$ cat config.mk
export PLATFORM = asap7
export DESIGN_NAME = bf0_fetch_hazard
export DESIGN_NICKNAME = d
export VERILOG_FILES = /design/src/rtl/bf0_fetch_hazard.sv
export SDC_FILE = /design/constraint.sdc
export NUM_CORES = 1
export LEC_CHECK = 0
export BUFFER_PORTS_ARGS = -buffer_cell BUFx3_ASAP7_75t_R
export CORE_AREA = 0.8 0.8 11 11.2
export CORNER = WC
export CTS_CLUSTER_SIZE = 10
export DETAILED_ROUTE_END_ITERATION = 8
export DIE_AREA = 0 0 11.8 12
export GPL_TIMING_DRIVEN = 0
export SYNTH_ARGS = -nofsm -noshare
export SYNTH_HDL_FRONTEND = slang
export SYNTH_SLANG_ARGS = --single-unit
$ cat constraint.sdc
# times in ps, capacitances in fF
create_clock -name clk_BF0 -period 1340 [get_ports clk_BF0]
set_input_delay 201 -clock clk_BF0 [delete_from_list [all_inputs] [get_ports clk_BF0]]
set_output_delay 201 -clock clk_BF0 [all_outputs]
set_load 5 [all_outputs]
$ cat src/rtl/bf0_fetch_hazard.sv
// IF stage and IF/ID buffer with load-use stall/bubble and MEM-branch flush.
// Optional build macro BF0_STALL_COUNT_EN adds a saturating stall/flush counter port.
module bf0_fetch_hazard #(
    parameter int PC_W     = 8,
    parameter int PC_INC   = 4,
    parameter int RESET_PC = 0
) (
    input  logic            clk_BF0,
    input  logic            rst_n_BF0,
    input  logic [31:0]     instr_IN,
    input  logic            hold_IN,
    input  logic            branch_taken_IN,
    input  logic [PC_W-1:0] branch_target_IN,
    input  logic            idex_memread_IN,
    input  logic [4:0]      idex_rt_IN,
    output logic [PC_W-1:0] pc_BF0,
    output logic [31:0]     instr_BF0,
    output logic [PC_W-1:0] nextInst_BF0,
    output logic            valid_BF0,
    output logic            bubble_BF0,
    output logic [1:0]      state_BF0
`ifdef BF0_STALL_COUNT_EN
    ,
    output logic [15:0]     stall_cnt_BF0
`endif
);

    typedef enum logic [1:0] {
        ST_FILL  = 2'd0,
        ST_RUN   = 2'd1,
        ST_STALL = 2'd2,
        ST_FLUSH = 2'd3
    } state_t;

    state_t          r_state, w_state_next;
    logic [PC_W-1:0] r_pc, w_pc_next;
    logic [31:0]     r_instr, w_instr_next;
    logic [PC_W-1:0] r_next_inst, w_next_inst_next;
    logic            r_valid, w_valid_next;

    logic [PC_W-1:0] w_pc_inc;
    logic [5:0]      w_opcode;
    logic            w_uses_rt;
    logic            w_hazard;

    assign w_pc_inc = r_pc + PC_W'(PC_INC);
    assign w_opcode = r_instr[31:26];

    // Only these formats read rt as a source; lw and I-type ALU ops write it.
    always_comb begin
        w_uses_rt = 1'b0;
        case (w_opcode)
            6'h00, 6'h04, 6'h05, 6'h2B: w_uses_rt = 1'b1;
            default:                    w_uses_rt = 1'b0;
        endcase
    end

    assign w_hazard = r_valid & idex_memread_IN & (idex_rt_IN != 5'd0) &
                      ((idex_rt_IN == r_instr[25:21]) |
                       (w_uses_rt & (idex_rt_IN == r_instr[20:16])));

    assign bubble_BF0 = w_hazard & ~hold_IN & ~branch_taken_IN;

    always_comb begin
        w_state_next     = r_state;
        w_pc_next        = r_pc;
        w_instr_next     = r_instr;
        w_next_inst_next = r_next_inst;
        w_valid_next     = r_valid;
        if (hold_IN) begin
            w_state_next = r_state;
        end else if (branch_taken_IN) begin
            w_pc_next        = branch_target_IN;
            w_instr_next     = 32'd0;
            w_next_inst_next = '0;
            w_valid_next     = 1'b0;
            w_state_next     = ST_FLUSH;
        end else if (w_hazard) begin
            w_state_next = ST_STALL;
        end else begin
            w_pc_next        = w_pc_inc;
            w_instr_next     = instr_IN;
            w_next_inst_next = w_pc_inc;
            w_valid_next     = 1'b1;
            w_state_next     = ST_RUN;
        end
    end

    always_ff @(posedge clk_BF0) begin
        if (!rst_n_BF0) begin
            r_state     <= ST_FILL;
            r_pc        <= PC_W'(RESET_PC);
            r_instr     <= 32'd0;
            r_next_inst <= '0;
            r_valid     <= 1'b0;
        end else begin
            r_state     <= w_state_next;
            r_pc        <= w_pc_next;
            r_instr     <= w_instr_next;
            r_next_inst <= w_next_inst_next;
            r_valid     <= w_valid_next;
        end
    end

    assign pc_BF0       = r_pc;
    assign instr_BF0    = r_instr;
    assign nextInst_BF0 = r_next_inst;
    assign valid_BF0    = r_valid;
    assign state_BF0    = r_state;

`ifdef BF0_STALL_COUNT_EN
    logic [15:0] r_stall_cnt;
    logic        w_cnt_evt;

    assign w_cnt_evt = bubble_BF0 | (branch_taken_IN & ~hold_IN);

    always_ff @(posedge clk_BF0) begin
        if (!rst_n_BF0) begin
            r_stall_cnt <= 16'd0;
        end else if (w_cnt_evt && (r_stall_cnt != 16'hFFFF)) begin
            r_stall_cnt <= r_stall_cnt + 16'd1;
        end
    end

    assign stall_cnt_BF0 = r_stall_cnt;
`endif

`ifndef SYNTHESIS
    // The bubble must have cleared MemRead in ID/EX, so a repeat hazard out of STALL is a bug upstream.
    always_ff @(posedge clk_BF0) begin
        if (rst_n_BF0 && (r_state == ST_STALL) && !hold_IN && !branch_taken_IN) begin
            assert (!w_hazard)
                else $error("bf0_fetch_hazard: consecutive load-use hazard in STALL");
        end
    end
`endif

endmodule

* Yosys cells after proc, flatten, opt, wreduce, memory -nomap -nowiden
Cells that the tools add are included.
** Storage, ports and cells
- Word-level logic and storage cells :: 35
- Input port bits :: 50
- Output and inout port bits :: 52
- Bits in registers :: 51
** Cells by class
- Equality and inequality tests :: 6
- Muxes and demuxes :: 10
- Bitwise gates (word level) :: 9
- Reduce and logical (&&, ||, !) cells :: 4
- Add/subtract/negate cells :: 1
** Operators by type and width (number)
- 32-bit two-way mux :: 2
- 8-bit two-way mux :: 3
- 6-bit by 3-bit == test with 1-bit output (second input constant) :: 2
- 5-bit == test :: 2
- 8-bit by 3-bit adder with 8-bit output (second input constant) :: 1
- 1-bit bitwise AND :: 6
- 6-bit == test (second input constant) :: 1
- 6-bit zero test :: 1
- 5-bit nonzero test :: 1
- 2-bit two-way mux :: 2
- 4-bit OR reduction :: 1
- 1-bit two-way mux :: 3
- 2-bit inequality test (second input constant) :: 1
- 1-bit inverter :: 2
- 2-bit AND reduction :: 1
- 1-bit bitwise OR :: 1

* Logic depth before layout (Yosys ltp)
Gate-level depths: netlist (run 1).
- Word-level depth :: 8
- Mapped depth :: 8
- Gate-level depth less buffers :: 6

* Least setup slack after synthesis (run 1)
No wires, ideal clock.
- Kind :: input to output
- Start :: input port idex_rt_IN[0]
- End :: output port bubble_BF0
- Slack :: 720.4 ps
- Data required time :: 1139.0 ps
- Arrival :: 418.6 ps
- Cell stages on the path :: 5
- Buffers on the path :: 0
- Cells stage by stage :: XNOR2x1 OR4x1 AO211x2 AO21x1 NOR3x1
** On the way
- Cells in the longest elaborated chain, start to end :: 6
- Elaborated cells on any way between the ends :: 9
- Those cells by class :: 2 x eq/ne; 6 x bitwise; 1 x reduce/logical
** RTL lines
- start, declared :: RTL line 15 : input logic [4:0] idex_rt_IN,
- 5-bit == test :: RTL line 60 : (w_uses_rt & (idex_rt_IN == r_instr[20:16])));
- 1-bit bitwise AND :: RTL line 60
- 1-bit bitwise OR :: RTL line 59 : ((idex_rt_IN == r_instr[25:21]) |
- 1-bit bitwise AND * :: RTL line 58 : assign w_hazard = r_valid & idex_memread_IN & (idex_rt_IN != 5'd0) &
- 1-bit bitwise AND * (2 in series) :: RTL line 62 : assign bubble_BF0 = w_hazard & ~hold_IN & ~branch_taken_IN;
- end, declared :: RTL line 20 : output logic bubble_BF0,
Mark *: on every way between the ends. The rest lies on a longest branch, timed or not.

* Worst setup path in the final report (run 1)
Ends and elaborated chain as after synthesis.

==> run_results.csv, run 1 <==
group,metric,value,unit
clock_network,cts_inserted_buffers,5,
floorplanning,die_area,141.6,um2
timing,setup-violations-final,0,
detailed_routing,vias_per_cell,5.867,
timing,worstMarginPinSlew,88.34,ps
floorplanning,die_x,11.80,um
synth,synth.avg_cell_area,0.1203,um2
critical_path,crit_type,"in2out",
placement,placed_cell_area,51.02,um2
run_status,outcome,"finished, final reports clean",
clock_network,clk_pin_slew,71,ps
layout,fin_area,51.77,um2
critical_path,cp_data_arrival_time,484,ps
timing,finalCritPeriodShare,51.16,%
detailed_routing,dr.first_iter.drc_count,28,
clock_network,clk_path_buf_depth,2,
timing,fmax,1459,MHz
timing,holdWs,88.74,ps
critical_path,cpMostUsedCell,"BUFx3",
clock_network,htreeDepth,2,
min_path,whs_path_depth,1,
timing,slew_headroom,72.39,%
min_path,hold_class,"reg2reg",
critical_path,critPathCaptureType,"primary output",
layout,filler_cell_count,571,
grt,grt_max_degree,16,
pwr,clkPwrFrac,24.1,%
synth,syn-instance-count,333,
critical_path,cp_max_fo,3,
timing,skew,11.17,ps
timing,hold_viol,0,
detailed_routing,ant_nets,0,
pwr,p_switching,21.98,uW
layout,antennaDiodeCount,0,
critical_path,path_depth,7,
critical_path,reg2regPathDepth,8,
floorplanning,die_h,12,um
critical_path,cp_cell_sequence,"BUFx3, XNOR2x1, OR4x1, AO211x2, AO21x1, NOR3x1, BUFx3",
pwr,power.internal,53.25,uW
synth,seq_area_frac_synth,37.13,%
pwr,p_leak,0.7321,uW
clock_network,holdBufCountCts,0,
timing,rsz0062_at_grt,"no",
synth,netlist_area,40.05,um2
synth,mappedNetlistNets,383,
critical_path,crit_path_start_kind,"input port",
clock_network,clockRootBuffer,"BUFx2",
synth,synth_warnings,1,
layout,drive_gt1_share,44.90,%
detailed_routing,wire_per_inst,1.700,um
pwr,combPwrFrac,25.2,%
critical_path,cp_slowest_cell,"OR4x1",
critical_path,max_stage_delay,69,ps
clock_network,cts.repair.resized,0,
min_path,min-delay-start,"state_BF0[0]",
grt,grt_pass1_vias,3110,
synth,ys_ff_latch,51,
detailed_routing,vias,3033,
grt,grt_overflow,0,
clock_network,clk_latency,89,ps
pwr,swShare,28.93,%
pwr,total_power,75.96,uW
flow_run,cap_violations,0,
floorplanning,coreArea,104.2,um2
min_path,min_to,"state_BF0[0]",
placement,gp_congestion,0.5270,
critical_path,critical_path.top_delay_family,"simple AND/OR/NAND/NOR gates",
timing,drv_slew,0,
critical_path,worst-path-buf-inv,2,
grt,grt_pass1_wl,1.388,mm
critical_path,ff2ff_setup_slack,829,ps
placement,portBuffers,100,
pwr,seqPwrFrac,50.7,%
clock_network,cts_setup_buffers,0,
timing,setup_ws,654.5,ps
floorplanning,start_util,38.45,%
clock_network,cts_sinks,51,
floorplanning,rows,38,
layout,nets,490,
timing,finalSetupTns,0,ps
placement,place_hpwl,674.9,um
pwr,power_density,1467,mW/mm2
timing,timing.final.crit_period,685.5,ps
pwr,ir_drop,474.2,uV
detailed_routing,drc,0,
floorplanning,io_pins,102,
critical_path,crit_required,1139,ps
critical_path,r2r-end,"nextInst_BF0[7]",
layout,syn_to_final_growth,29.27,%
synth,ys_types,30,
critical_path,rr_startpoint,"instr_BF0[21]",
detailed_routing,first_pass_iters,2,
grt,grt_use_total,7.516,%
detailed_routing,wl,879,um
clock_network,cts_tree,"built",
placement,dp_slack,654.7,ps
==> power groups by stage <==
stage                     Clock [uW]  Sequential (uW)  Combinational [uW]
final                           18.3             38.5                19.1
after detailed placement           0             40.0                19.2
after CTS                       18.8             38.6                19.3
after global placement             0             40.0                19.2
after global routing            19.7             38.7                20.0
after floorplan                    0             39.8                12.8
==> stage by stage <==
stage	utilization, %	std cells
after CTS	49.71	517
after detailed placement	48.98	509
final	49.71	517
after floorplan	-	333
after global placement	48.98	509
after global routing	49.71	517
==> cells in the mapped netlist <==
cell      number  area, um2
OR5x1          3     0.3499
NAND2x1        3     0.2624
AND2x2         5     0.4374
NOR3x1         1     0.1604
OAI21x1        7     0.8165
INVx2          1    0.05832
BUFx3          3     0.2624
AOI211x1       1     0.1750
XNOR2x1        9      1.575
AO211x2        1     0.2333
AND3x1        44      3.849
NAND3x1        1     0.1604
XOR2x2         2     0.3208
DFFHQNx1      51      14.87
BUFx2         21      1.531
INVx1         56      2.449
AO221x1        1     0.1458
AND4x1         2     0.2041
AO21x1         9     0.7873
BUFx12f        1     0.2624
AO32x1         6     0.6998
NOR2x1        44      3.849
OR3x1          3     0.2624
OA211x2        5     0.5832
OR4x1          2     0.2041
OR2x2          1    0.08748
BUFx4f         4     0.4666
OA21x2        40      4.082
XNOR2x2        2     0.3208
BUFx6f         4     0.5832
==> registers in the layout, summed over array words and instances, names as in the netlist <==
| signal | count |
|---|---|
| nextInst_BF0 | 8 |
| pc_BF0 | 8 |
| instr_BF0 | 32 |
| state_BF0 | 2 |
| valid_BF0 | 1 |
==> worst max-delay path by stage <==
stage,start,end
floorplan,idex_rt_IN[0],bubble_BF0
global placement,idex_rt_IN[0],bubble_BF0
detailed placement,idex_rt_IN[0],bubble_BF0
CTS,idex_rt_IN[0],bubble_BF0
global route,idex_rt_IN[0],bubble_BF0
finish,idex_rt_IN[0],bubble_BF0
==> area by class of cell <==
type	count	area (um2)	area share, %
buffer	33	3.106	5.998
clock inverter	1	0.07290	0.1408
multi-input combinational	192	19.57	37.79
timing repair buffer	100	8.748	16.90
sequential	51	14.87	28.72
clock buffer	7	0.6853	1.324
inverter	57	2.508	4.844
tap	76	2.216	4.280
==> layer usage <==
metal | GRT usage [%] | vias to the layer above | wire length [um] | part of all wire, %
M1 | - | 1265 | - | -
M2 | 16.69 | 1544 | 360 | 41
M3 | 14.22 | 169 | 392 | 45
M4 | 3.378 | 55 | 82 | 9.3
M5 | 2.762 | 0 | 44 | 5.0
M6 | 0 | 0 | 0 | 0
M7 | 0 | - | 0 | 0
==> logic make-up (layout without fill, tap and decap cells) <==
| logic type | count (synthesis) | count (layout) | synth area share (%) |
|---|---|---|---|
| XOR/XNOR | 13 | 13 | 5.533 |
| buffers and inverters | 90 | 198 | 14.02 |
| AO/OA/AOI/OAI | 70 | 70 | 18.78 |
| flip-flops | 51 | 51 | 37.13 |
| AND/OR/NAND/NOR | 109 | 109 | 24.54 |
==> layout by cell type (no fill, tap or decap), types with 2 or more instances in the layout <==
cell and instances:
AND2x2 5, AND3x1 44, AND4x1 2, AO21x1 9, AO32x1 6, BUFx2 26
BUFx3 103, BUFx4f 5, BUFx6f 4, DFFHQNx1 51, INVx1 56, NAND2x1 3
NOR2x1 44, OA211x2 5, OA21x2 40, OAI21x1 7, OR3x1 3, OR4x1 2
OR5x1 3, XNOR2x1 9, XNOR2x2 2, XOR2x2 2
(Power assumes the default switching activity.)
==> inputs of run 2 (changes only) <==
--- a/config.mk
+++ b/config.mk
@@ -12,6 +12,7 @@
 export DETAILED_ROUTE_END_ITERATION = 8
 export DIE_AREA = 0 0 11.8 12
 export GPL_TIMING_DRIVEN = 0
+export PLACE_DENSITY = 0.67
 export SYNTH_ARGS = -nofsm -noshare
 export SYNTH_HDL_FRONTEND = slang
 export SYNTH_SLANG_ARGS = --single-unit
==> constraint.sdc (replaced) <==
# times in ps, capacitances in fF
create_clock -name clk_BF0 -period 601 [get_ports clk_BF0]
set_input_delay 90.15 -clock clk_BF0 [delete_from_list [all_inputs] [get_ports clk_BF0]]
set_output_delay 90.15 -clock clk_BF0 [all_outputs]
set_load 5 [all_outputs]
==> run 2 against run 1 <==
Net effect: first-iteration DRC count increased by 36%; wire length decreased by 1.1%; non-clock buffer count unchanged; highest routed layer unchanged.
==> run_results.csv, run 2 (synthesized netlist as in run 1, its figures left out) <==
group,metric,value,unit
critical_path,cp_max_fo,3,
timing,timing.final.crit_period,557.7,ps
timing,finalSetupTns,0,ps
grt,grt_pass1_wl,1.385,mm
pwr,ir_drop,1179,uV
run_status,outcome,"finished, final reports clean",
detailed_routing,dr.first_iter.drc_count,38,
placement,gp_congestion,0.5432,
clock_network,holdBufCountCts,0,
floorplanning,io_pins,102,
detailed_routing,first_pass_iters,3,
pwr,power_density,3191,mW/mm2
layout,largest_register_ffs,32,
floorplanning,coreArea,104.2,um2
clock_network,cts_setup_buffers,0,
grt,grt_max_degree,15,
clock_network,clk_latency,88,ps
clock_network,clk_pin_slew,71,ps
layout,drive_gt1_share,44.90,%
pwr,p_leak,0.7296,uW
layout,nets,490,
timing,finalCritPeriodShare,92.79,%
min_path,whs_path_depth,2,
placement,placed_cell_area,51.02,um2
clock_network,htreeDepth,2,
min_path,min-delay-start,"hold_IN",
floorplanning,die_h,12,um
clock_network,cts_sinks,51,
timing,skew,9.794,ps
critical_path,cp_slowest_cell,"DFFHQNx1",
detailed_routing,vias_per_cell,5.956,
critical_path,reg2regPathDepth,8,
layout,filler_cell_count,608,
floorplanning,die_x,11.80,um
timing,drv_slew,0,
detailed_routing,wire_per_inst,1.681,um
critical_path,crit_required,511,ps
detailed_routing,dr_wl_m4,70,um
grt,grt_use_total,7.576,%
grt,grt_pass1_vias,3063,
floorplanning,rows,38,
layout,antennaDiodeCount,0,
layout,syn_to_final_growth,29.05,%
critical_path,critPathCaptureType,"primary output",
timing,fmax,1793,MHz
timing,setup_ws,43.33,ps
min_path,min_to,"state_BF0[0]",
critical_path,crit_path_start_kind,"register",
critical_path,ff2ff_setup_slack,93,ps
critical_path,r2r-end,"nextInst_BF0[7]",
layout,final_common_cell,"BUFx3",
timing,hold_viol,0,
detailed_routing,wl_m2,360,um
detailed_routing,ant_nets,0,
critical_path,crit_type,"reg2out",
timing,rsz0062_at_grt,"no",
detailed_routing,wl_m3,392,um
clock_network,clk_path_buf_depth,2,
detailed_routing,drc,0,
grt,grt_overflow,0,
critical_path,cp_data_arrival_time,468,ps
floorplanning,die_area,141.6,um2
placement,dp_slack,88.74,ps
min_path,hold_class,"in2reg",
timing,setup-violations-final,0,
detailed_routing,vias,3079,
placement,place_hpwl,676.3,um
layout,fin_area,51.69,um2
floorplanning,start_util,38.45,%
timing,worstMarginPinSlew,87.11,ps
clock_network,clockRootBuffer,"BUFx2",
critical_path,rr_startpoint,"instr_BF0[21]",
clock_network,cts.repair.resized,0,
layout,final_cell_mix,"BUFx3 (103), INVx1 (56), DFFHQNx1 (51), AND3x1 (44), NOR2x1 (44)",
flow_run,cap_violations,0,
placement,portBuffers,100,
detailed_routing,wl,869,um
clock_network,cts_inserted_buffers,5,
timing,slew_headroom,72.78,%
clock_network,cts_tree,"built",
critical_path,cp_cell_sequence,"XNOR2x1, OR4x1, AO211x2, AO21x1, NOR3x1, BUFx3",
critical_path,max_stage_delay,115,ps
run 2: changes by cell type in the layout (fill, tap and decap cells not counted):
cell    change
INVx3       -1
BUFx2       +1
BUFx10      -1
BUFx4f      +1
run 2: worst max-delay path by stage:
| stage | from | to | slack, ps | cells after the start |
|---|---|---|---|---|
| after floorplan | instr_BF0[21] | instr_BF0[26] | 130 | 8 |
| after global placement | idex_rt_IN[0] | nextInst_BF0[5] | 94 | 9 |
| after detailed placement | idex_rt_IN[0] | nextInst_BF0[6] | 89 | 9 |
| after CTS | instr_BF0[16] | bubble_BF0 | 40 | 6 |
| after global routing | instr_BF0[18] | bubble_BF0 | 22 | 6 |
| final | instr_BF0[18] | bubble_BF0 | 43 | 6 |
run 2: per-layer routing:
layer  GRT usage [%]  share of wire [%]  up-vias
M1                 -                  -     1263
M2             17.33                 41     1601
M3             13.94                 45      155
M4             3.092                8.1       60
M5             3.075                5.3        0
M6                 0                  0        0
M7                 0                  0        -
run 2: worst max-delay path: cells and delay by family (launching register included):
kind	cells	cell delay (ps)
simple gates	2	99
flops	1	115
buf+inv	1	44
compound gates	2	79
xor+xnor	1	42
run 2: layout make-up:
type,count,area [um2],share of cell area (%)
inverter,57,2.508,4.852
clock buffer,8,0.6707,1.298
timing repair buffer,100,8.748,16.93
buffer,33,3.106,6.008
sequential,51,14.87,28.77
tap,76,2.216,4.288
multi-input combinational,192,19.57,37.86
run 2: power by group:
group | switching [uW] | total (uW) | internal [uW]
Sequential | 2.86 | 85.7 | 82.7
Clock | 24.6 | 37.3 | 12.7
Combinational | 20.6 | 42.0 | 20.7
run 2: metrics by stage:
| stage | instances | hold slack [ps] | power, uW | util (%) |
|---|---|---|---|---|
| floorplan | 333 | 84.92 | 116.8 | - |
| global placement | 509 | 87.88 | 130.9 | 48.98 |
| detailed placement | 509 | 89.24 | 131.1 | 48.98 |
| CTS | 517 | 13.97 | 166.1 | 49.62 |
| global route | 517 | 8.474 | 170.7 | 49.62 |
| finish | 517 | 18.31 | 165.0 | 49.62 |
==> inputs of run 3 (changes only) <==
==> config.mk (replaced) <==
export PLATFORM = asap7
export DESIGN_NAME = bf0_fetch_hazard
export DESIGN_NICKNAME = d
export VERILOG_FILES = /design/src/rtl/bf0_fetch_hazard.sv
export SDC_FILE = /design/constraint.sdc
export NUM_CORES = 1
export LEC_CHECK = 0
export ABC_AREA = 1
export BUFFER_PORTS_ARGS = -buffer_cell BUFx3_ASAP7_75t_R
export CORE_AREA = 0.5 0.5 11.2 11.4
export CORNER = WC
export CTS_CLUSTER_SIZE = 10
export DETAILED_ROUTE_END_ITERATION = 8
export DIE_AREA = 0 0 11.7 11.9
export GPL_TIMING_DRIVEN = 0
export PLACE_DENSITY = 0.66
export SYNTH_ARGS = -nofsm -noshare
export SYNTH_HDL_FRONTEND = slang
export SYNTH_SLANG_ARGS = --single-unit
==> constraint.sdc (replaced) <==
# times in ps, capacitances in fF
create_clock -name clk_BF0 -period 601 [get_ports clk_BF0]
set_input_delay 90.15 -clock clk_BF0 [delete_from_list [all_inputs] [get_ports clk_BF0]]
set_output_delay 90.15 -clock clk_BF0 [all_outputs]
set_load 10 [all_outputs]
==> run 3 against run 2 <==
Net effect: synthesized area is 11% higher; worst hold slack better by 39 ps; core utilization is 0.46 points lower; global-route usage hardly changed; clock-buffer cell count stayed put; fmax is 1.1% higher.
==> run_results.csv, run 3 <==
group,metric,value,unit
run_status,outcome,"finished, final reports clean",
timing,worstMarginPinSlew,140.9,ps
grt,grt_pass1_vias,3109,
placement,gp_congestion,0.5397,
synth,yosysTopAreaCellShare,33.53,%
layout,antennaDiodeCount,0,
synth,synth_commonest_cells,"NOR2x1 (64), INVx1 (57), NAND2x1 (56), OAI21x1 (52), DFFHQNx1 (51)",
synth,synth.avg_cell_area,0.1149,um2
timing,slew_headroom,55.97,%
synth,synth_top_cell_by_area,"DFFHQNx1",
critical_path,cp_data_arrival_time,462,ps
synth,synth_area_leaders,"DFFHQNx1 (34%), OAI21x1 (14%), NOR2x1 (13%), NAND2x1 (11%), AND2x2 (7.5%)",
floorplanning,coreArea,114.9,um2
clock_network,clk_pin_slew,44,ps
detailed_routing,wire_per_inst,1.434,um
timing,finalSetupTns,0,ps
grt,grt_overflow,0,
detailed_routing,vias_per_cell,5.455,
layout,multi_input_area,25.15,um2
detailed_routing,wl,820,um
clock_network,cts.repair.resized,0,
critical_path,crit_required,511,ps
detailed_routing,dr_wl_m4,71,um
pwr,seqPwrFrac,40.6,%
synth,synth_ff_type,"DFFHQNx1",
timing,drv_slew,0,
synth,yosysMostFrequentCell,"NOR2x1",
layout,final_cell_mix,"BUFx3 (102), NOR2x1 (64), INVx1 (57), NAND2x1 (56), OAI21x1 (52)",
clock_network,cts_setup_buffers,0,
synth,synth_warnings,1,
timing,skew,5.977,ps
floorplanning,rows,40,
min_path,whs_path_depth,4,
synth,mappedNetlistNets,436,
floorplanning,die_h,11.90,um
pwr,swShare,33.45,%
clock_network,clockRootBuffer,"BUFx4",
synth,ys_ff_latch,51,
critical_path,crit_type,"reg2out",
pwr,p_switching,71.25,uW
critical_path,crit_path_start_kind,"register",
min_path,min-delay-start,"instr_IN[29]",
timing,rsz0062_at_grt,"no",
placement,place_hpwl,689.1,um
timing,setup-violations-final,0,
floorplanning,io_pins,102,
layout,filler_cell_count,677,
grt,grt_use_total,7.620,%
synth,ys_async_sr_fraction,0,%
clock_network,cts_inserted_buffers,5,
clock_network,htreeDepth,2,
pwr,clkPwrFrac,26.7,%
detailed_routing,wl_m3,378,um
synth,seq_area_frac_synth,33.53,%
timing,fmax,1812,MHz
clock_network,cts_tree,"built",
critical_path,max_stage_delay,113,ps
timing,timing.final.crit_period,551.8,ps
grt,grt_pass1_wl,1.347,mm
pwr,power_density,3771,mW/mm2
synth,netlist_area,44.35,um2
detailed_routing,ant_nets,0,
timing,finalCritPeriodShare,91.82,%
min_path,min_to,"instr_BF0[29]",
detailed_routing,vias,3120,
pwr,power.internal,141.1,uW
floorplanning,start_util,38.60,%
critical_path,reg2regPathDepth,9,
floorplanning,die_x,11.70,um
layout,register_area,14.87,um2
critical_path,cp_max_fo,4,
critical_path,rr_startpoint,"instr_BF0[26]",
detailed_routing,dr.first_iter.drc_count,21,
detailed_routing,wl_m2,336,um
clock_network,clk_path_buf_depth,2,
critical_path,r2r-end,"instr_BF0[18]",
pwr,combPwrFrac,32.7,%
layout,largest_register_ffs,32,
pwr,ir_drop,1642,uV
layout,nets,541,
min_path,hold_class,"in2reg",
critical_path,ff2ff_setup_slack,132,ps
layout,drive_gt1_share,37.20,%
layout,syn_to_final_growth,27.35,%
synth,syn-instance-count,386,
clock_network,clk_latency,85,ps
detailed_routing,first_pass_iters,2,
flow_run,cap_violations,0,
timing,hold_viol,0,
synth,ys_types,21,
floorplanning,die_area,139.2,um2
timing,holdWs,56.85,ps
grt,grt_max_degree,16,
placement,portBuffers,98,
layout,final_common_cell,"BUFx3",
clock_network,holdBufCountCts,0,
clock_network,cts_sinks,51,
critical_path,cp_slowest_cell,"DFFHQNx1",
pwr,p_leak,0.6684,uW
critical_path,critPathCaptureType,"primary output",
critical_path,cp_cell_sequence,"NAND2x1, OAI21x1, NOR2x1, NAND2x1, OAI21x1, AND3x1, BUFx2, BUFx3",
detailed_routing,drc,0,
run 3: critical path: cells and delay by family, from the launching register on:
| family | cells | cell delay (ps) |
|---|---|---|
| flops | 1 | 113 |
| buf+inv | 2 | 77 |
| compound gates | 2 | 57 |
| simple gates | 4 | 129 |
run 3: logic make-up after synthesis:
kind of cell              count (synthesis)  synth area share [%]
and+or+nand+nor                         167                 33.79
buffers and inverters                    82                 9.763
AOI/OAI and AO/OA                        78                 20.02
DFF                                      51                 33.53
xor gates and xnor gates                  8                 2.893
run 3: cell type report:
| cell class | count | share of cell area, % |
|---|---|---|
| clock buffer | 8 | 2.168 |
| inverter | 60 | 4.724 |
| buffer | 22 | 2.943 |
| tap | 80 | 4.130 |
| timing repair buffer | 98 | 15.18 |
| sequential | 51 | 26.33 |
| multi-input combinational | 253 | 44.53 |
run 3: metal layers:
layer | up-vias | share of wire (%) | global-route usage [%]
M5 | 2 | 4.1 | 2.249
M4 | 54 | 8.7 | 3.042
M7 | - | 0 | 0
M2 | 1541 | 41 | 16.72
M3 | 146 | 46 | 15.22
M1 | 1377 | - | -
M6 | 0 | 0 | 0
run 3: power groups by stage:
stage,logic (uW),clock network (uW),registers [uW]
final,69.6,56.9,86.5
after global routing,72.6,60.7,86.8
after CTS,70.3,57.7,86.5
after detailed placement,70.1,0,89.8
after global placement,69.7,0,89.7
after floorplan,53.0,0,89.4
run 3: how the worst max path moves through the flow:
| stage | startpoint | to | slack (ps) | cells after the start |
|---|---|---|---|---|
| after CTS | instr_BF0[17] | bubble_BF0 | 47 | 8 |
| after detailed placement | idex_rt_IN[4] | instr_BF0[20] | 106 | 9 |
| after global placement | idex_rt_IN[1] | instr_BF0[20] | 108 | 9 |
| after floorplan | instr_BF0[31] | valid_BF0 | 113 | 8 |
| final | instr_BF0[17] | bubble_BF0 | 49 | 8 |
| after global routing | instr_BF0[17] | bubble_BF0 | 26 | 8 |
run 3: per-stage QoR:
stage | total power [uW] | std cells | cell area, um2 | worst slack, ps | util [%]
CTS | 214.5 | 572 | 56.48 | 47.24 | 49.16
global route | 220.1 | 572 | 56.48 | 25.67 | 49.16
finish | 213.0 | 572 | 56.48 | 49.19 | 49.16
floorplan | 142.4 | 386 | 44.35 | 113.4 | -
detailed placement | 159.9 | 564 | 55.26 | 105.8 | 48.10
global placement | 159.5 | 564 | 55.26 | 108.2 | 48.10
